This run uses the IHP SG13G2 PDK with a modified .lib file. The gates' delay, capacitance and power values were changed, so the results differ from those of the original IHP SG13G2. The other PDK files (.lef, .gds, wire RC) are unchanged.

### config.mk
export PLATFORM = ihp-sg13g2
export DESIGN_NAME = flag_gen_stage
export DESIGN_NICKNAME = d
export VERILOG_FILES = /design/src/rtl/flag_gen_stage.sv
export SDC_FILE = /design/constraint.sdc
export NUM_CORES = 1
export LEC_CHECK = 0
export BUFFER_PORTS_ARGS = -buffer_cell sg13g2_buf_2
export CAP_MARGIN = 20
export CORE_UTILIZATION = 55
export CTS_BUF_LIST = sg13g2_buf_8
export CTS_CLUSTER_SIZE = 7
export DETAILED_ROUTE_END_ITERATION = 12
export LIB_FILES = /design/modified/sg13g2_stdcell_typ_1p20V_25C.lib
export PLACE_DENSITY = 0.88
export SYNTH_ARGS = -nofsm -noshare
export SYNTH_HDL_FRONTEND = slang
export SYNTH_SLANG_ARGS = --single-unit
### constraint.sdc
create_clock -name clk -period 5.1 [get_ports clk]
set_clock_uncertainty 0.05 [all_clocks]
set_input_delay 0.255 -clock clk [delete_from_list [all_inputs] [get_ports clk]]
set_output_delay 0.255 -clock clk [all_outputs]
set_load 0.02 [all_outputs]
### src/rtl/flag_gen_stage.sv
// EX-stage flag producer: S1 forms A+B or A-B with carry, S2 derives Zero/Less/Overflow.
// Two-entry elastic pipeline with valid/ready handshake, synchronous flush and async reset.
module flag_gen_stage #(
   parameter int WIDTH = 32
) (
   input  logic             clk,
   input  logic             rst_n,
   input  logic             flush,
   input  logic             in_valid,
   output logic             in_ready,
   input  logic [WIDTH-1:0] A,
   input  logic [WIDTH-1:0] B,
   input  logic             AluSub,
   input  logic             Signed,
   input  logic             V_in,
   input  logic [2:0]       Condition_in,
   input  logic             Branch_in,
   input  logic             RegWrite_in,
   output logic             out_valid,
   input  logic             out_ready,
   output logic [WIDTH-1:0] Result,
   output logic             Zero,
   output logic             Less,
   output logic             Overflow,
   output logic             V,
   output logic [2:0]       Condition,
   output logic             Branch,
   output logic             RegWrite
);

   // S1 state
   logic             s1_valid_q, s1_valid_d;
   logic [WIDTH:0]   r_q, r_d;
   logic             a_msb_q, a_msb_d, b_msb_q, b_msb_d;
   logic             sub_q, sub_d, sgn_q, sgn_d, v1_q, v1_d;
   logic [2:0]       cond1_q, cond1_d;
   logic             br1_q, br1_d, rw1_q, rw1_d;

   // S2 state (drives the outputs directly)
   logic             s2_valid_q, s2_valid_d;
   logic [WIDTH-1:0] result_q, result_d;
   logic             zero_q, zero_d, less_q, less_d, ovf_q, ovf_d, v2_q, v2_d;
   logic [2:0]       cond2_q, cond2_d;
   logic             br2_q, br2_d, rw2_q, rw2_d;

   logic             s1_adv, s2_adv;
   logic [WIDTH-1:0] res1;
   logic             ovf_s;

   assign s2_adv   = s1_valid_q & (~s2_valid_q | out_ready);
   assign in_ready = ~s1_valid_q | s2_adv;
   assign s1_adv   = in_valid & in_ready;

   assign res1  = r_q[WIDTH-1:0];
   assign ovf_s = sub_q ? ((a_msb_q != b_msb_q) && (res1[WIDTH-1] != a_msb_q))
                        : ((a_msb_q == b_msb_q) && (res1[WIDTH-1] != a_msb_q));

   always_comb begin
      s1_valid_d = s1_valid_q;
      r_d        = r_q;
      a_msb_d    = a_msb_q;
      b_msb_d    = b_msb_q;
      sub_d      = sub_q;
      sgn_d      = sgn_q;
      v1_d       = v1_q;
      cond1_d    = cond1_q;
      br1_d      = br1_q;
      rw1_d      = rw1_q;
      if (s1_adv) begin
         s1_valid_d = 1'b1;
         r_d        = {1'b0, A} + {1'b0, (AluSub ? ~B : B)} + {{WIDTH{1'b0}}, AluSub};
         a_msb_d    = A[WIDTH-1];
         b_msb_d    = B[WIDTH-1];
         sub_d      = AluSub;
         sgn_d      = Signed;
         v1_d       = V_in;
         cond1_d    = Condition_in;
         br1_d      = Branch_in;
         rw1_d      = RegWrite_in;
      end else if (s2_adv) begin
         s1_valid_d = 1'b0;
      end
      // Flush wins over any accept; stale data in the regs is harmless once invalid.
      if (flush) s1_valid_d = 1'b0;
   end

   always_comb begin
      s2_valid_d = s2_valid_q;
      result_d   = result_q;
      zero_d     = zero_q;
      less_d     = less_q;
      ovf_d      = ovf_q;
      v2_d       = v2_q;
      cond2_d    = cond2_q;
      br2_d      = br2_q;
      rw2_d      = rw2_q;
      if (s2_adv) begin
         s2_valid_d = 1'b1;
         result_d   = res1;
         zero_d     = (res1 == '0);
         ovf_d      = sgn_q & ovf_s;
         less_d     = sub_q ? (sgn_q ? (res1[WIDTH-1] ^ ovf_s) : ~r_q[WIDTH]) : 1'b0;
         v2_d       = v1_q;
         cond2_d    = cond1_q;
         br2_d      = br1_q;
         rw2_d      = rw1_q;
      end else if (out_ready) begin
         s2_valid_d = 1'b0;
      end
      if (flush) s2_valid_d = 1'b0;
   end

   always_ff @(posedge clk or negedge rst_n) begin
      if (!rst_n) begin
         s1_valid_q <= 1'b0;
         r_q        <= '0;
         a_msb_q    <= 1'b0;
         b_msb_q    <= 1'b0;
         sub_q      <= 1'b0;
         sgn_q      <= 1'b0;
         v1_q       <= 1'b0;
         cond1_q    <= 3'd0;
         br1_q      <= 1'b0;
         rw1_q      <= 1'b0;
         s2_valid_q <= 1'b0;
         result_q   <= '0;
         zero_q     <= 1'b0;
         less_q     <= 1'b0;
         ovf_q      <= 1'b0;
         v2_q       <= 1'b0;
         cond2_q    <= 3'd0;
         br2_q      <= 1'b0;
         rw2_q      <= 1'b0;
      end else begin
         s1_valid_q <= s1_valid_d;
         r_q        <= r_d;
         a_msb_q    <= a_msb_d;
         b_msb_q    <= b_msb_d;
         sub_q      <= sub_d;
         sgn_q      <= sgn_d;
         v1_q       <= v1_d;
         cond1_q    <= cond1_d;
         br1_q      <= br1_d;
         rw1_q      <= rw1_d;
         s2_valid_q <= s2_valid_d;
         result_q   <= result_d;
         zero_q     <= zero_d;
         less_q     <= less_d;
         ovf_q      <= ovf_d;
         v2_q       <= v2_d;
         cond2_q    <= cond2_d;
         br2_q      <= br2_d;
         rw2_q      <= rw2_d;
      end
   end

   assign out_valid = s2_valid_q;
   assign Result    = result_q;
   assign Zero      = zero_q;
   assign Less      = less_q;
   assign Overflow  = ovf_q;
   assign V         = v2_q;
   assign Condition = cond2_q;
   assign Branch    = br2_q;
   assign RegWrite  = rw2_q;

endmodule

### ihp-sg13g2_excerpts/config.mk
# Some lines of ihp-sg13g2/config.mk
# The design's config.mk overrides what is set with ?=.
export DONT_USE_CELLS += \
sg13g2_lgcp_1 \
sg13g2_sighold \
sg13g2_slgcp_1 \
sg13g2_dfrbp_2
export MIN_ROUTING_LAYER    ?= Metal2
export MAX_ROUTING_LAYER    ?= Metal5
### ihp-sg13g2_excerpts/tech.lef
# Some lines of ihp-sg13g2/lef/sg13g2_tech.lef
LAYER Metal1
  TYPE ROUTING ;
  DIRECTION HORIZONTAL ;
  PITCH 0.42 ;
  WIDTH 0.16 ;
END Metal1
LAYER Metal2
  TYPE ROUTING ;
  DIRECTION VERTICAL ;
  PITCH 0.48 ;
  WIDTH 0.20 ;
END Metal2
LAYER Metal3
  TYPE ROUTING ;
  DIRECTION HORIZONTAL ;
  PITCH 0.42 ;
  WIDTH 0.20 ;
END Metal3
LAYER Metal4
  TYPE ROUTING ;
  DIRECTION VERTICAL ;
  PITCH 0.48 ;
  WIDTH 0.20 ;
END Metal4
LAYER Metal5
  TYPE ROUTING ;
  DIRECTION HORIZONTAL ;
  PITCH 0.42 ;
  WIDTH 0.20 ;
END Metal5
# Some lines of ihp-sg13g2/lef/sg13g2_stdcell.lef
SITE CoreSite
  CLASS CORE ;
  SIZE 0.48 BY 3.78 ;
END CoreSite
### ihp-sg13g2_excerpts/setRC.tcl
# Some lines of ihp-sg13g2/setRC.tcl
# kohm/um and pF/um, for estimates until the routed wires are extracted.
set_layer_rc -layer Metal2 -resistance 2.53519E-03 -capacitance 1.69121E-04
set_layer_rc -layer Metal3 -resistance 1.54329E-03 -capacitance 1.82832E-04
set_layer_rc -layer Metal4 -resistance 6.31424E-04 -capacitance 1.66454E-04
set_layer_rc -layer Metal5 -resistance 6.84051E-04 -capacitance 8.57431E-05
set_wire_rc -signal -resistance 2.07259E-03 -capacitance 1.73072E-04
set_wire_rc -clock -resistance 2.48603E-03 -capacitance 1.44812E-04
### ihp-sg13g2_excerpts/modified/cells.lib
/* Modified .lib (not the original IHP SG13G2 values) */
/* Excerpt of the modified library that the flow read. Cells: for some kinds of gate, the type with
   the most instances after synthesis (run 1). Some cells of the worst setup path after synthesis
   (run 1) are included. Delay tables are given for some arcs of that path, cut to the rows and
   columns near its slews and loads. Of an arc's conditions, only those that set its delay on the
   path are kept. Further tables are examples, with their first few index points only. Everything
   else is left out. */
/* /design/modified/sg13g2_stdcell_typ_1p20V_25C.lib (modified) */
library (sg13g2_stdcell_typ_1p20V_25C) {
  delay_model : table_lookup;
  capacitive_load_unit (1,pf);
  leakage_power_unit : "1pW";
  time_unit : "1ns";
  voltage_unit : "1V";
  nom_voltage : 1.2;
  power_lut_template (POWER_7x7ds1) {
    variable_1 : input_transition_time;
    variable_2 : total_output_net_capacitance;
  }
  lu_table_template (TIMING_DELAY_7x7ds1) {
    variable_1 : input_net_transition;
    variable_2 : total_output_net_capacitance;
  }
  power_lut_template (passive_POWER_7x1ds1) {
    variable_1 : input_transition_time;
  }
  cell (sg13g2_a21oi_1) {
    area : 9.072;
    cell_leakage_power : 125.925;
    pin (Y) {
      direction : "output";
      function : "!((A1*A2)+B1)";
    }
    pin (A1) {
      direction : "input";
      capacitance : 0.00247141;
      rise_capacitance : 0.00244845;
      fall_capacitance : 0.00249437;
    }
    pin (A2) {
      direction : "input";
      capacitance : 0.00250058;
      rise_capacitance : 0.00253857;
      fall_capacitance : 0.00246259;
    }
    pin (B1) {
      direction : "input";
      capacitance : 0.0023602;
      rise_capacitance : 0.00241802;
      fall_capacitance : 0.00230239;
    }
  }
  cell (sg13g2_a221oi_1) {
    area : 14.5152;
    pin (Y) {
      direction : "output";
      function : "!((A1*A2)+(B1*B2)+C1)";
      timing () {
        related_pin : "A2";
        timing_sense : negative_unate;
        timing_type : combinational;
        when : "(A1 * B1 * !B2 * !C1)";
        cell_rise (TIMING_DELAY_7x7ds1) {
          index_1 ("0.0186, 0.0966, 0.174");
          index_2 ("0.001, 0.0234, 0.039");
          values ( \
            "0.123366, 0.33101, 0.473729", \
            "0.154844, 0.363795, 0.50673", \
            "0.176228, 0.388151, 0.531313" \
          );
        }
      }
    }
    pin (A1) {
      direction : "input";
      capacitance : 0.00243257;
      rise_capacitance : 0.00241182;
      fall_capacitance : 0.00245332;
    }
    pin (A2) {
      direction : "input";
      capacitance : 0.00246203;
      rise_capacitance : 0.00250162;
      fall_capacitance : 0.00242244;
    }
    pin (B1) {
      direction : "input";
      capacitance : 0.00239811;
      rise_capacitance : 0.00239129;
      fall_capacitance : 0.00240494;
    }
    pin (B2) {
      direction : "input";
      capacitance : 0.00247688;
      rise_capacitance : 0.0025299;
      fall_capacitance : 0.00242387;
    }
    pin (C1) {
      direction : "input";
      capacitance : 0.00234184;
      rise_capacitance : 0.00240536;
      fall_capacitance : 0.00227831;
    }
  }
  cell (sg13g2_and2_1) {
    area : 9.072;
    cell_leakage_power : 206.415;
    pin (X) {
      direction : "output";
      function : "(A*B)";
      timing () {
        related_pin : "A";
        timing_sense : positive_unate;
        timing_type : combinational;
        cell_rise (TIMING_DELAY_7x7ds1) {
          index_1 ("0.0186, 0.0966, 0.174");
          index_2 ("0.001, 0.0234");
          values ( \
            "0.109391, 0.222885", \
            "0.162504, 0.277604", \
            "0.197358, 0.313822" \
          );
        }
      }
    }
    pin (A) {
      direction : "input";
      capacitance : 0.00226288;
      rise_capacitance : 0.00226449;
      fall_capacitance : 0.00226126;
    }
    pin (B) {
      direction : "input";
      capacitance : 0.00225715;
      rise_capacitance : 0.00230465;
      fall_capacitance : 0.00220964;
    }
  }
  cell (sg13g2_buf_1) {
    area : 7.2576;
    cell_leakage_power : 143.412;
    pin (X) {
      direction : "output";
      function : "A";
    }
    pin (A) {
      direction : "input";
      capacitance : 0.00205968;
      rise_capacitance : 0.00208638;
      fall_capacitance : 0.00203299;
    }
  }
  cell (sg13g2_buf_2) {
    area : 9.072;
    pin (X) {
      direction : "output";
      function : "A";
      timing () {
        related_pin : "A";
        timing_sense : positive_unate;
        timing_type : combinational;
        cell_rise (TIMING_DELAY_7x7ds1) {
          index_1 ("0.0186, 0.0966");
          index_2 ("0.001, 0.0468");
          values ( \
            "0.0880272, 0.198137", \
            "0.146808, 0.258615" \
          );
        }
      }
    }
    pin (A) {
      direction : "input";
      capacitance : 0.00238353;
      rise_capacitance : 0.00242333;
      fall_capacitance : 0.00234372;
    }
  }
  cell (sg13g2_dfrbpq_1) {
    area : 48.9888;
    cell_leakage_power : 602.409;
    pin (Q) {
      direction : "output";
      function : "IQ";
      timing () {
        related_pin : "CLK";
        timing_sense : non_unate;
        timing_type : rising_edge;
        cell_rise (TIMING_DELAY_7x7ds1) {
          index_1 ("0.0186, 0.0966");
          index_2 ("0.001, 0.0234");
          values ( \
            "0.201642, 0.285807", \
            "0.250109, 0.335016" \
          );
        }
      }
    }
    pin (CLK) {
      direction : "input";
      capacitance : 0.00282507;
      rise_capacitance : 0.00302874;
      fall_capacitance : 0.00258746;
      internal_power () {
        rise_power (passive_POWER_7x1ds1) {
          index_1 ("0.0186, 0.0966, 0.174");
          values ( \
            "0.00651761, 0.00628969, 0.00630527" \
          );
        }
      }
    }
    pin (D) {
      direction : "input";
      capacitance : 0.00144801;
      rise_capacitance : 0.00143772;
      fall_capacitance : 0.00145831;
    }
    pin (RESET_B) {
      direction : "input";
      capacitance : 0.00518839;
      rise_capacitance : 0.00519852;
      fall_capacitance : 0.00517995;
    }
    ff (IQ,IQN) {
      clear : "RESET_B'";
      clocked_on : "CLK";
      next_state : "D";
    }
  }
  cell (sg13g2_inv_1) {
    area : 5.4432;
    cell_leakage_power : 80.0141;
    pin (Y) {
      direction : "output";
      function : "!(A)";
      timing () {
        related_pin : "A";
        timing_sense : negative_unate;
        timing_type : combinational;
        cell_rise (TIMING_DELAY_7x7ds1) {
          index_1 ("0.0186, 0.0966, 0.174");
          index_2 ("0.001, 0.0234, 0.039");
          values ( \
            "0.027968, 0.11546, 0.174266", \
            "0.0541734, 0.173235, 0.234385", \
            "0.0672646, 0.219001, 0.287282" \
          );
        }
      }
    }
    pin (A) {
      direction : "input";
      capacitance : 0.00289612;
      rise_capacitance : 0.00294839;
      fall_capacitance : 0.00284387;
    }
  }
  cell (sg13g2_mux2_1) {
    area : 18.144;
    cell_leakage_power : 197.071;
    pin (X) {
      direction : "output";
      function : "(!S*A0)+(S*A1)";
      timing () {
        related_pin : "S";
        timing_sense : negative_unate;
        timing_type : combinational;
        when : "(A0 * !A1)";
        cell_fall (TIMING_DELAY_7x7ds1) {
          index_1 ("0.3294, 0.6408, 1.263");
          index_2 ("0.001, 0.0234, 0.039");
          values ( \
            "0.3491, 0.45203, 0.508655", \
            "0.418731, 0.521698, 0.578471", \
            "0.515171, 0.619259, 0.675971" \
          );
        }
      }
    }
    pin (A0) {
      direction : "input";
      capacitance : 0.00241908;
      rise_capacitance : 0.00245602;
      fall_capacitance : 0.00238213;
    }
    pin (A1) {
      direction : "input";
      capacitance : 0.00250961;
      rise_capacitance : 0.0025464;
      fall_capacitance : 0.00247282;
    }
    pin (S) {
      direction : "input";
      capacitance : 0.00439377;
      rise_capacitance : 0.00443403;
      fall_capacitance : 0.00435351;
    }
  }
  cell (sg13g2_nand2_1) {
    area : 7.2576;
    cell_leakage_power : 99.1196;
    pin (Y) {
      direction : "output";
      function : "!(A*B)";
    }
    pin (A) {
      direction : "input";
      capacitance : 0.00236646;
      rise_capacitance : 0.00240066;
      fall_capacitance : 0.00233226;
    }
    pin (B) {
      direction : "input";
      capacitance : 0.00244206;
      rise_capacitance : 0.00253874;
      fall_capacitance : 0.00234536;
    }
  }
  cell (sg13g2_nand3b_1) {
    area : 12.7008;
    pin (Y) {
      direction : "output";
      function : "!(!A_N*B*C)";
      timing () {
        related_pin : "C";
        timing_sense : negative_unate;
        timing_type : combinational;
        cell_fall (TIMING_DELAY_7x7ds1) {
          index_1 ("0.0966, 0.174, 0.3294");
          index_2 ("0.001, 0.0234");
          values ( \
            "0.115902, 0.308653", \
            "0.138625, 0.344118", \
            "0.170343, 0.40511" \
          );
        }
      }
    }
    pin (A_N) {
      direction : "input";
      capacitance : 0.0018225;
      rise_capacitance : 0.00184707;
      fall_capacitance : 0.00179792;
    }
    pin (B) {
      direction : "input";
      capacitance : 0.00243793;
      rise_capacitance : 0.00252461;
      fall_capacitance : 0.00235125;
    }
    pin (C) {
      direction : "input";
      capacitance : 0.00245167;
      rise_capacitance : 0.00255114;
      fall_capacitance : 0.00235219;
    }
  }
  cell (sg13g2_nor2_1) {
    area : 7.2576;
    cell_leakage_power : 131.848;
    pin (Y) {
      direction : "output";
      function : "!(A+B)";
    }
    pin (A) {
      direction : "input";
      capacitance : 0.0026758;
      rise_capacitance : 0.00265072;
      fall_capacitance : 0.00270088;
    }
    pin (B) {
      direction : "input";
      capacitance : 0.00256877;
      rise_capacitance : 0.00263364;
      fall_capacitance : 0.0025039;
    }
  }
  cell (sg13g2_nor4_2) {
    area : 21.7728;
    pin (Y) {
      direction : "output";
      function : "!(A+B+C+D)";
      timing () {
        related_pin : "A";
        timing_sense : negative_unate;
        timing_type : combinational;
        cell_rise (TIMING_DELAY_7x7ds1) {
          index_1 ("0.0186, 0.0966, 0.174");
          index_2 ("0.001, 0.0468");
          values ( \
            "0.211288, 0.733617", \
            "0.259654, 0.783028", \
            "0.291297, 0.820143" \
          );
        }
      }
    }
    pin (A) {
      direction : "input";
      capacitance : 0.00506781;
      rise_capacitance : 0.00500927;
      fall_capacitance : 0.00512635;
    }
    pin (B) {
      direction : "input";
      capacitance : 0.0050311;
      rise_capacitance : 0.00501583;
      fall_capacitance : 0.00504636;
    }
    pin (C) {
      direction : "input";
      capacitance : 0.00499141;
      rise_capacitance : 0.00501613;
      fall_capacitance : 0.00496669;
    }
    pin (D) {
      direction : "input";
      capacitance : 0.00486989;
      rise_capacitance : 0.00503244;
      fall_capacitance : 0.00470735;
    }
  }
  cell (sg13g2_o21ai_1) {
    area : 9.072;
    cell_leakage_power : 153.234;
    pin (Y) {
      direction : "output";
      function : "!((A1+A2)*B1)";
      timing () {
        related_pin : "B1";
        timing_sense : negative_unate;
        timing_type : combinational;
        when : "(!A1 * A2)";
        cell_rise (TIMING_DELAY_7x7ds1) {
          index_1 ("0.0186, 0.0966, 0.174");
          index_2 ("0.001, 0.0234");
          values ( \
            "0.044035, 0.17449", \
            "0.0839866, 0.24739", \
            "0.105021, 0.308196" \
          );
        }
      }
      internal_power () {
        related_pin : "B1";
        rise_power (POWER_7x7ds1) {
          index_1 ("0.0186, 0.0966, 0.174");
          index_2 ("0.001, 0.0234, 0.039");
          values ( \
            "0.00148448, 0.00193465, 0.00192797", \
            "0.00135005, 0.00172776, 0.00176192", \
            "0.00148002, 0.00160096, 0.00172048" \
          );
        }
      }
    }
    pin (A1) {
      direction : "input";
      capacitance : 0.00407958;
      rise_capacitance : 0.00419166;
      fall_capacitance : 0.00396749;
    }
    pin (A2) {
      direction : "input";
      capacitance : 0.00404213;
      rise_capacitance : 0.00426832;
      fall_capacitance : 0.00381593;
    }
    pin (B1) {
      direction : "input";
      capacitance : 0.00388365;
      rise_capacitance : 0.00399254;
      fall_capacitance : 0.00377476;
    }
  }
  cell (sg13g2_or2_1) {
    area : 9.072;
    cell_leakage_power : 133.278;
    pin (X) {
      direction : "output";
      function : "(A+B)";
      timing () {
        related_pin : "B";
        timing_sense : positive_unate;
        timing_type : combinational;
        cell_fall (TIMING_DELAY_7x7ds1) {
          index_1 ("0.0186, 0.0966");
          index_2 ("0.001, 0.0234");
          values ( \
            "0.131605, 0.230716", \
            "0.180505, 0.28094" \
          );
        }
      }
    }
    pin (A) {
      direction : "input";
      capacitance : 0.00311063;
      rise_capacitance : 0.00309872;
      fall_capacitance : 0.00312252;
    }
    pin (B) {
      direction : "input";
      capacitance : 0.00289437;
      rise_capacitance : 0.00295969;
      fall_capacitance : 0.00282904;
    }
  }
  cell (sg13g2_xnor2_1) {
    area : 14.5152;
    cell_leakage_power : 188.924;
    pin (Y) {
      direction : "output";
      function : "!(A^B)";
      timing () {
        related_pin : "A";
        timing_sense : non_unate;
        timing_type : combinational;
        cell_rise (TIMING_DELAY_7x7ds1) {
          index_1 ("0.0186, 0.0966");
          index_2 ("0.001, 0.0234");
          values ( \
            "0.0723468, 0.247932", \
            "0.108977, 0.290715" \
          );
        }
      }
      internal_power () {
        related_pin : "B";
        rise_power (POWER_7x7ds1) {
          index_1 ("0.0186, 0.0966, 0.174");
          index_2 ("0.001, 0.0234");
          values ( \
            "0.00795466, 0.0079216", \
            "0.00761747, 0.00777512", \
            "0.00762305, 0.00778906" \
          );
        }
      }
    }
    pin (A) {
      direction : "input";
      capacitance : 0.00545314;
      rise_capacitance : 0.00548533;
      fall_capacitance : 0.00542094;
    }
    pin (B) {
      direction : "input";
      capacitance : 0.00493566;
      rise_capacitance : 0.00495632;
      fall_capacitance : 0.004915;
    }
  }
}
Results with the modified .lib:
The excerpt's cells in the synthesized netlist (run 1)
instances and area
  cell              number  area (um^2)
  o21ai_1           106     961.6
  nand2_1           94      682.2
  dfrbpq_1          86      4213.0
  xnor2_1           70      1016.1
  a21oi_1           65      589.7
  mux2_1            51      925.3
  nor2_1            49      355.6
  buf_1             45      326.6
  inv_1             40      217.7
  and2_1            23      208.7
  buf_2             15      136.1
  a221oi_1          9       130.6
  or2_1             8       72.6
  nand3b_1          3       38.1
  nor4_2            1       21.8
  other types (18)  234     2789.6
  all cells         899     12685.4

Cell delays on the worst setup path before layout (run 1)
OpenSTA, ideal clock, no wires.

start of the path
  path kind = input to register
  arrival at the input port = 0.2550 ns

arc by arc
  cell      arc       edge in and out  slew at the input (ns)  fanout  output load (pF)  cell delay (ns)  output arrival (ns)
  buf_2     A to X    rise to rise     0.0000                  6       0.0199            0.1192           0.3742
  nor2b_2   B_N to Y  rise to rise     0.0802                  3       0.0095            0.2542           0.6284
  nor3_1    C to Y    rise to fall     0.1352                  1       0.0028            0.1147           0.7431
  or2_1     B to X    fall to fall     0.0762                  2       0.0062            0.1911           0.9342
  a221oi_1  A2 to Y   fall to rise     0.0585                  2       0.0051            0.1775           1.1118
  nand3b_1  C to Y    rise to fall     0.1435                  1       0.0038            0.1545           1.2663
  o21ai_1   B1 to Y   fall to rise     0.0997                  1       0.0023            0.0947           1.3610
  a21o_1    A2 to X   rise to rise     0.1171                  3       0.0077            0.1513           1.5123
  a22oi_1   A2 to Y   rise to fall     0.0493                  1       0.0051            0.0814           1.5937
  nor4_2    A to Y    fall to rise     0.0687                  3       0.0141            0.3921           1.9858
  mux2_1    S to X    rise to fall     0.3441                  2       0.0067            0.3785           2.3643
  or4_1     D to X    fall to fall     0.0736                  1       0.0023            0.2511           2.6154
  nand3_1   A to Y    fall to rise     0.0618                  1       0.0014            0.0546           2.6700

end of the path
  arrival time = 2.6700 ns
  required time = 4.8886 ns
  slack = 2.2186 ns

Results with the modified .lib:
==> results.toml, run 1 <==
[synthesis]
yosysMostFrequentCell = "o21ai_1"
synth-compound-area-share_pct = 16.8
synth_comb_area_leader = "simple AND/OR/NAND/NOR gates"
avgSynthCellArea_um2 = 14.1
synth_common_cells = "o21ai_1 (106), nand2_1 (94), dfrbpq_1 (86)"
ys_warn_count = 1
seq_area_frac_synth_pct = 33.2
synth.net_count = 976
synth_cell_type_count = 33
synth_top_area_cell = "dfrbpq_1"
synth_area_leaders = "dfrbpq_1 (33%), xnor2_1 (8.0%), o21ai_1 (7.6%), mux2_1 (7.3%), nand2_1 (5.4%)"
synth_cells = 899
ys_ff_latch = 86
netlist_area_mm2 = 0.0127
yosys.area.top_type_share_pct = 33.2
yosys.area_share.simple_pct = 22.1
yosys_most_used_dff = "dfrbpq_1"
synthMuxAreaShare_pct = 7.29
synth_xor_area_share_pct = 11.0

[setup_path]
r2r_cells = 9
worst_setup_path_start_kind = "input port"
timing.critical_path.mode_cell = "a22oi_1"
arrival_ps = 3680
critPathKind = "input port to flip-flop"
cp_top_family = "simple AND/OR/NAND/NOR gates"
crit_chain = "buf_2 > buf_2 > buf_1 > buf_1 > nor2b_1 > a22oi_1 > o21ai_1 > a221oi_1 > nand2_1 > a22oi_1 > a21o_1 > a22oi_1 > nor4_2 > mux2_1 > or4_1 > nand3_1"
critPathMaxStageDelay_ps = 460
cp.required_ps = 5270
critPathCaptureType = "flip-flop"
worstPathMaxFanout = 8
path_buf_inv = 4
cp.depth = 16
crit_path_top_delay_cell = "nor4_2"

[detailed_routing]
avgViaCountPerCell = 6.18
drtIter0Drc = 458
dr.pass1.iters = 4
wl_per_cell_um = 23.6
ant_nets = 0
drc = 0
finalWirelength_mm = 24.3
vias = 6346

[cts]
cts_tree = "built"
insertion_delay_ps = 370
htreeDepth = 4
cts_buffers = 17
clock_path_buffers = 2
cts-resized-gates = 0
postCtsSetupRepairBufs = 0
cts_sinks = 86
root_buffer = "buf_8"
clk_pin_slew_ps = 50

[timing]
finalMaxSlewViolations = 0
max-slew-margin-rel_pct = 80.2
fin_crit_sh_pct = 68.7
fin_tns_setup_ps = 0
finalHoldViolCount = 0
max_freq_mhz = 285
worst_pin_slew_ps = 497
finalCriticalPeriod_ps = 3500
fanout_violations = 1
rsz0062_at_grt = "no"
finalSetupViolations = 0

[min_path]
hold_depth = 3
min_path_type = "input port to flip-flop"

[placed_design]
hpwl_mm = 19.7
gp_congestion = 0.495
place.port_buffers = 119
placed_cell_area_mm2 = 0.0133

[outcome]
outcome = "finished with violations"
violations = "max-fanout violations"

[grt]
antenna_found_initial = 0
overflow = 0
grt_pass1_wl_mm = 38.8
grt_pass1_vias = 6394
gr-usage-all-layers_pct = 9.32
grt_max_degree = 17

[layout]
stdcell_area_mm2 = 0.0137
multi_input_area_mm2 = 0.00726
seqCellArea_mm2 = 0.00421
n_fill_cell = 1186
layout-drive-gt1-share_pct = 14.3
syn2layout_area_growth_pct = 8.27
n_antenna_cell = 0
num-nets-final = 1096

[power]
power_density_mw_per_mm2 = 117
leakagePower_nw = 622
ir_worst_vdd_uv = 3260

[job]
maxCapViolCount = 0

[floorplan]
start_util_pct = 56.9
die_area_mm2 = 0.0349
row_count = 39
die_y_um = 187
tap-cell-count = 0
die_w_um = 187
ios = 120
coreArea_mm2 = 0.0223
-- cells by family after synthesis --
| kind of cell | count (synthesis) |
|---|---|
| AOI/OAI and AO/OA | 219 |
| xor gates and xnor gates | 96 |
| buffers and inverters | 126 |
| DFF | 86 |
| muxes | 51 |
| and+or+nand+nor | 321 |
-- worst register-to-register path, delay by kind of cell, from the launching register on --
family | cells | stage delay, ps
and+or+nand+nor | 4 | 730
AOI/OAI and AO/OA | 1 | 90
DFF | 1 | 240
buffers and inverters | 4 | 1150
-- timing repair --
item                                   4_1_cts  5_1_grt
setup endpoints to repair                    0        0
hold buffers                                 1        0
endpoints found under the hold margin        2        0
-- layout make-up --
cell class	instances	area share (%)
clock inverters	10	0.396
flip-flops and latches	86	30.7
multi-input cells	687	52.9
repair buffers	187	11.6
inverters	40	1.59
clock buffers	17	2.92
-- worst paths after layout --
kind / start / to / slack [ps]
worst max-delay path: AluSub / r_q[29] / 1600
min in group asynchronous: rst_n / Result[31] / 110
worst min register to register: s1_valid_q / out_valid / 340
worst min-delay path: in_valid / s1_valid_q / 60
worst max register to register: out_valid / r_q[7] / 2660
max in group asynchronous: rst_n / r_q[13] / 3680
-- where the power goes --
| part | internal [mW] | switching, mW |
|---|---|---|
| registers | 0.665 | 0.0759 |
| clock network | 0.195 | 0.168 |
| logic | 0.213 | 0.294 |
-- sequential cells by signal, indices dropped and copies added (netlist names), 3 cells and up --
| signal | flops |
|---|---|
| Condition | 3 |
| r_q | 33 |
| cond1_q | 3 |
| Result | 32 |
-- per-layer routing --
metal / routed length, um / global-route usage, %
Metal2: 12200 / 22.0
Metal4: 728 / 0.270
Metal3: 11300 / 15.6
Metal5: 4 / 0
-- through the flow --
stage / total power, mW / util (%) / hold WS [ps] / cells / worst slack [ps]
2_1_floorplan: 1.08 / - / 269 / 899 / 2220
3_3_place_gp: 1.24 / 59.5 / 308 / 999 / 1370
6_report: 1.61 / 61.6 / 64.7 / 1027 / 1600
3_5_place_dp: 1.26 / 59.5 / 322 / 999 / 1260
4_1_cts: 1.62 / 61.6 / 39.3 / 1027 / 1650
5_1_grt: 1.71 / 61.6 / 25.9 / 1027 / 1360
-- placed cells by master, fill, tap and decap left out, drive strengths merged --
| master | n |
|---|---|
| nand2 | 94 |
| xnor2 | 70 |
| buf | 203 |
| and3 | 4 |
| xor2 | 26 |
| nor2 | 49 |
| a21o | 13 |
| nor2b | 20 |
| and2 | 23 |
| dlygate4sd3 | 1 |
| or4 | 2 |
| o21ai | 106 |
| or3 | 4 |
| nor4 | 18 |
| dfrbpq | 86 |
| nand3b | 3 |
| a221oi | 9 |
| inv | 50 |
| a22oi | 24 |
| mux2 | 51 |
| or2 | 8 |
| and4 | 3 |
| nand4 | 12 |
| nand2b | 26 |
| nor3 | 22 |
| a21oi | 67 |
| nand3 | 33 |
(Power assumes the default switching activity.)
==> run 2: changes to the inputs <==
ABC_AREA = 1   (was default)
CORE_UTILIZATION = 52   (was 55)
PLACE_DENSITY = 0.9   (was 0.88)
clock period = 3.1 ns   (was 5.1 ns; I/O delays follow)
Results with the modified .lib:
==> run 2 against run 1 <==
Net effect: the flow still finishes with violations (max-fanout violations); wire length shrank 30%; register-to-register slack lost 1800 ps; non-clock buffer count is 17 lower; synthesized cell count fell by 27%; cell count is 19% lower; total power grew 49%.
==> results.toml, run 2 <==
[outcome]
outcome = "finished with violations"
violations = "max-fanout violations"

[synthesis]
netlist_area_mm2 = 0.00941
ys_warn_count = 1
avgSynthCellArea_um2 = 14.4
synth_area_leaders = "dfrbpq_1 (45%), nor2_1 (7.9%), a21oi_1 (7.4%), xnor2_1 (6.3%), nand2_1 (5.6%)"
seq_area_frac_synth_pct = 44.7
synth_common_cells = "nor2_1 (103), inv_1 (97), dfrbpq_1 (86)"
synth.net_count = 731
yosys.area.top_type_share_pct = 44.7
ys_ff_latch = 86
synth_cell_type_count = 28
yosysMostFrequentCell = "nor2_1"
yosys_most_used_dff = "dfrbpq_1"
synth_cells = 654
synth_top_area_cell = "dfrbpq_1"

[timing]
max_freq_mhz = 360
finalCriticalPeriod_ps = 2780
fin_crit_sh_pct = 89.6
finalMaxSlewViolations = 0
fanout_violations = 1
worst_slack_ps = 323
finalSetupViolations = 0
fin_tns_setup_ps = 0
worst_pin_slew_ps = 825
finalHoldViolCount = 0
max-slew-margin-rel_pct = 67.1
rsz0062_at_grt = "no"

[layout]
seqCellArea_mm2 = 0.00421
syn2layout_area_growth_pct = 18.9
largest_register_ff_count = 33
layout_commonest_cell = "buf_2"
layout-drive-gt1-share_pct = 22.6
fin_util_pct = 63.2
largest_register = "r_q"
stdcell_area_mm2 = 0.0112
num-nets-final = 900
n_antenna_cell = 0
final_cell_mix = "buf_2 (123), inv_1 (107), nor2_1 (103), dfrbpq_1 (86), a21oi_1 (77)"
multi_input_area_mm2 = 0.00445
n_fill_cell = 921

[cts]
clock_path_buffers = 2
cts_tree = "built"
clk_pin_slew_ps = 50
insertion_delay_ps = 370
cts_sinks = 86
htreeDepth = 4
cts_buffers = 17
root_buffer = "buf_8"

[floorplan]
die_area_mm2 = 0.0287
die_w_um = 170
coreArea_mm2 = 0.0177
row_count = 35
start_util_pct = 53.1
tap-cell-count = 0
ios = 120
die_y_um = 170

[power]
leakagePower_nw = 492
power_density_mw_per_mm2 = 215
ir_worst_vdd_uv = 3410

[setup_path]
arrival_ps = 2940
crit_path_top_delay_cell = "nand2b_2"
critPathCaptureType = "flip-flop"
cp_top_family = "simple AND/OR/NAND/NOR gates"
timing.critical_path.mode_cell = "nand2_2"
worst_setup_path_start_kind = "input port"
path_buf_inv = 2
critPathKind = "input port to flip-flop"
critPathMaxStageDelay_ps = 210
cp.required_ps = 3260
worstPathMaxFanout = 8

[detailed_routing]
drtIter0Drc = 264
finalWirelength_mm = 17.0
drc = 0
vias = 4462
ant_nets = 0
avgViaCountPerCell = 5.37
dr.pass1.iters = 4
wl_per_cell_um = 20.5

[job]
maxCapViolCount = 0

[grt]
grt_use_metal4_pct = 0.206
grt_pass1_wl_mm = 27.4
grt_pass1_vias = 4672
use_metal2_pct = 20.2
antenna_found_initial = 0
gr-usage-all-layers_pct = 8.26
grt_util_metal3_pct = 13.3
overflow = 0
grt_max_degree = 17
busiest_layer = "Metal2"

[placed_design]
hpwl_mm = 14.2
placed_cell_area_mm2 = 0.0106
place.port_buffers = 119
gp_congestion = 0.521
preCtsSetupSlack_ps = -51.2

[min_path]
min_path_type = "input port to async pin"
run 2: cell count changes in the layout (fill, tap and decap cells not counted), moves of 26 or more:
cell,change
inv_1,+57
mux2_1,-31
nand2_2,+30
nand3_1,-26
nor2_1,+54
o21ai_1,-84
xnor2_1,-29
run 2: worst paths after layout:
| kind | start | to | slack (ps) | cells past startpoint |
|---|---|---|---|---|
| setup / recovery | AluSub | r_q[27] | 320 | 26 |
| max in group asynchronous | rst_n | r_q[19] | 1970 | 4 |
| hold / removal | rst_n | out_valid | 30 | 1 |
| setup reg to reg | out_valid | Branch | 850 | 7 |
| min in group clk | Condition_in[1] | cond1_q[1] | 30 | 3 |
| hold reg to reg | cond1_q[1] | Condition[1] | 330 | 2 |
run 2: area by class of cell:
class                   instances  area share (%)
clock inverters                10           0.486
repair buffers                170            13.8
clock buffers                  17            3.58
multi-input cells             451            39.8
inverters                      97            4.72
flip-flops and latches         86            37.6
run 2: through the flow:
stage	hold slack (ps)	power, mW	std cells
2_1_floorplan	169	1.56	654
5_1_grt	5.95	2.57	831
6_report	28.9	2.41	831
3_3_place_gp	277	1.80	798
3_5_place_dp	281	1.82	798
4_1_cts	11.3	2.43	830
run 2: logic make-up after synthesis:
| logic type | share of synthesized area (%) |
|---|---|
| simple gates | 22.4 |
| buf+inv | 8.00 |
| compound gates | 11.3 |
| flops | 44.7 |
| xor+xnor | 9.71 |
| mux | 3.85 |
run 2: power breakdown:
group	internal (mW)	switching (mW)
Combinational	0.269	0.386
Clock	0.321	0.276
Sequential	1.06	0.0974
run 2: timing repair:
| action | in CTS | in global routing |
|---|---|---|
| hold buffers | 5 | 1 |
| setup buffers | 0 | 0 |
| endpoints found under the hold margin | 4 | 1 |
| setup endpoints to repair | 0 | 1 |
| resized for setup | 0 | 1 |
run 2: worst register-to-register path, delay by kind of cell (launching register included):
kind / cells / stage delay, ps
buffers and inverters: 3 / 840
flip-flops: 1 / 240
AND/OR/NAND/NOR: 3 / 880
AO/OA/AOI/OAI: 1 / 90
run 2: layer usage:
metal   wire (um)  up-vias
Metal1          -     2462
Metal4        503        2
Metal3       7680       68
Metal2       8860     1930
Metal5          5        -
==> run 3: changes to the inputs <==
CORE_MARGIN = 22   (was default)
CORE_UTILIZATION = 55   (was 52)
PLACE_DENSITY = 0.91   (was 0.9)
clock period = 3.3 ns   (was 3.1 ns; I/O delays follow)
Results with the modified .lib:
==> run 3 against run 2 <==
Net effect: the flow still finishes with violations (max-fanout violations); core utilization up 2.9 points; cell count down 0.84%; first-iteration DRC count down 45%; register-to-register slack better by 190 ps; non-clock buffer count down 7; die area up 6.3%.
==> results.toml, run 3 (synthesis gave the netlist of run 2 again) <==
[grt]
overflow = 0
grt_pass1_vias = 4492
grt_max_degree = 17
grt_pass1_wl_mm = 28.0
gr-usage-all-layers_pct = 7.97
antenna_found_initial = 0

[floorplan]
tap-cell-count = 0
die_y_um = 175
die_area_mm2 = 0.0306
row_count = 34
die_w_um = 175
coreArea_mm2 = 0.0168
start_util_pct = 56.1
ios = 120

[timing]
max_freq_mhz = 349
finalHoldViolCount = 0
fanout_violations = 1
finalMaxSlewViolations = 0
worst_pin_slew_ps = 660
finalCriticalPeriod_ps = 2860
rsz0062_at_grt = "no"
finalSetupViolations = 0
fin_crit_sh_pct = 86.7
max-slew-margin-rel_pct = 73.7
holdWs_ps = 29.5
fin_tns_setup_ps = 0

[cts]
cts-resized-gates = 0
insertion_delay_ps = 370
htreeDepth = 4
cts_sinks = 86
cts_buffers = 17
clk_pin_slew_ps = 50
postCtsSetupRepairBufs = 0
clock_path_buffers = 2
postCtsHoldBufs = 2
root_buffer = "buf_8"
cts_tree = "built"

[setup_path]
critPathMaxStageDelay_ps = 220
arrival_ps = 3030
timing.critical_path.mode_cell = "nand2_2"
worstPathMaxFanout = 8
rrSetupSlack_ps = 1040
r2r_start = "out_valid"
crit_path_top_delay_cell = "buf_2"
cp.required_ps = 3460
r2r_cells = 10
critPathKind = "input port to flip-flop"
worst_setup_path_start_kind = "input port"
cp_top_family = "simple AND/OR/NAND/NOR gates"
path_buf_inv = 4
r2r_end = "r_q[23]"
critPathCaptureType = "flip-flop"

[layout]
largest_register_ff_count = 33
n_antenna_cell = 0
num-nets-final = 893
final_cell_mix = "buf_2 (125), inv_1 (107), nor2_1 (103), dfrbpq_1 (86), a21oi_1 (77)"
layout-drive-gt1-share_pct = 22.8
largest_register = "r_q"
syn2layout_area_growth_pct = 17.8
layout_commonest_cell = "buf_2"

[outcome]
violations = "max-fanout violations"
outcome = "finished with violations"

[detailed_routing]
dr.pass1.iters = 5
wl_metal3_mm = 7.83
finalWirelength_mm = 17.7
drtIter0Drc = 146
highest_layer = "Metal5"
ant_nets = 0
metal2_length_mm = 9.52
vias = 4378
avgViaCountPerCell = 5.31
drc = 0
wl_per_cell_um = 21.5
metal4_length_um = 323

[job]
maxCapViolCount = 0

[min_path]
holdCritStartpoint = "out_ready"
hold_depth = 4
min_to = "out_valid"
min_path_type = "input port to flip-flop"

[placed_design]
place.port_buffers = 119
hpwl_mm = 14.9
gp_congestion = 0.577

[power]
leakagePower_nw = 443
power_density_mw_per_mm2 = 204
ir_worst_vdd_uv = 3550
-- run 3: cell count changes in the layout (fill, tap and decap cells not counted) --
cell / change
buf_1: -4
buf_2: +2
buf_8: -1
dlygate4sd3_1: -4
nor2b_1: +1
nor2b_2: -1
-- run 3: metal layers --
metal | vias to the layer above | track usage, %
Metal1 | 2440 | -
Metal2 | 1879 | 19.8
Metal3 | 57 | 12.8
Metal4 | 2 | 0.0444
Metal5 | - | 0
-- run 3: worst max path at each step --
stage	from	endpoint	slack, ps	cells after the start
final	AluSub	r_q[32]	440	26
after global routing	AluSub	r_q[32]	140	26
after CTS	AluSub	r_q[32]	470	26
after detailed placement	AluSub	r_q[32]	90	26
after global placement	AluSub	r_q[32]	180	26
after floorplan	AluSub	r_q[31]	580	26
-- run 3: tightest hold or removal path, delay by kind of cell --
kind	cells	cell delay, ps
AOI/OAI and AO/OA	1	70
buffers and inverters	2	120
and+or+nand+nor	1	60
-- run 3: cell type report --
type                    instances  area (um^2)
flip-flops and latches         86         4210
inverters                      97          528
repair buffers                163         1440
clock buffers                  17          401
clock inverters                10         54.4
fillers                       837         5690
multi-input cells             451         4450
-- run 3: metrics by stage --
stage | instances | setup WS, ps | cell area (um^2) | power (mW) | util, %
floorplan | 654 | 578 | 9410 | 1.46 | -
global placement | 795 | 182 | 10600 | 1.69 | 63.2
detailed placement | 795 | 86.8 | 10600 | 1.72 | 63.2
CTS | 824 | 465 | 11100 | 2.28 | 66.1
global route | 824 | 143 | 11100 | 2.40 | 66.1
finish | 824 | 438 | 11100 | 2.26 | 66.1
-- run 3: report_power, final --
part           switching (mW)  total (mW)  internal [mW]
registers              0.0912        1.08          0.992
clock network           0.259       0.561          0.302
logic                   0.367       0.617          0.250
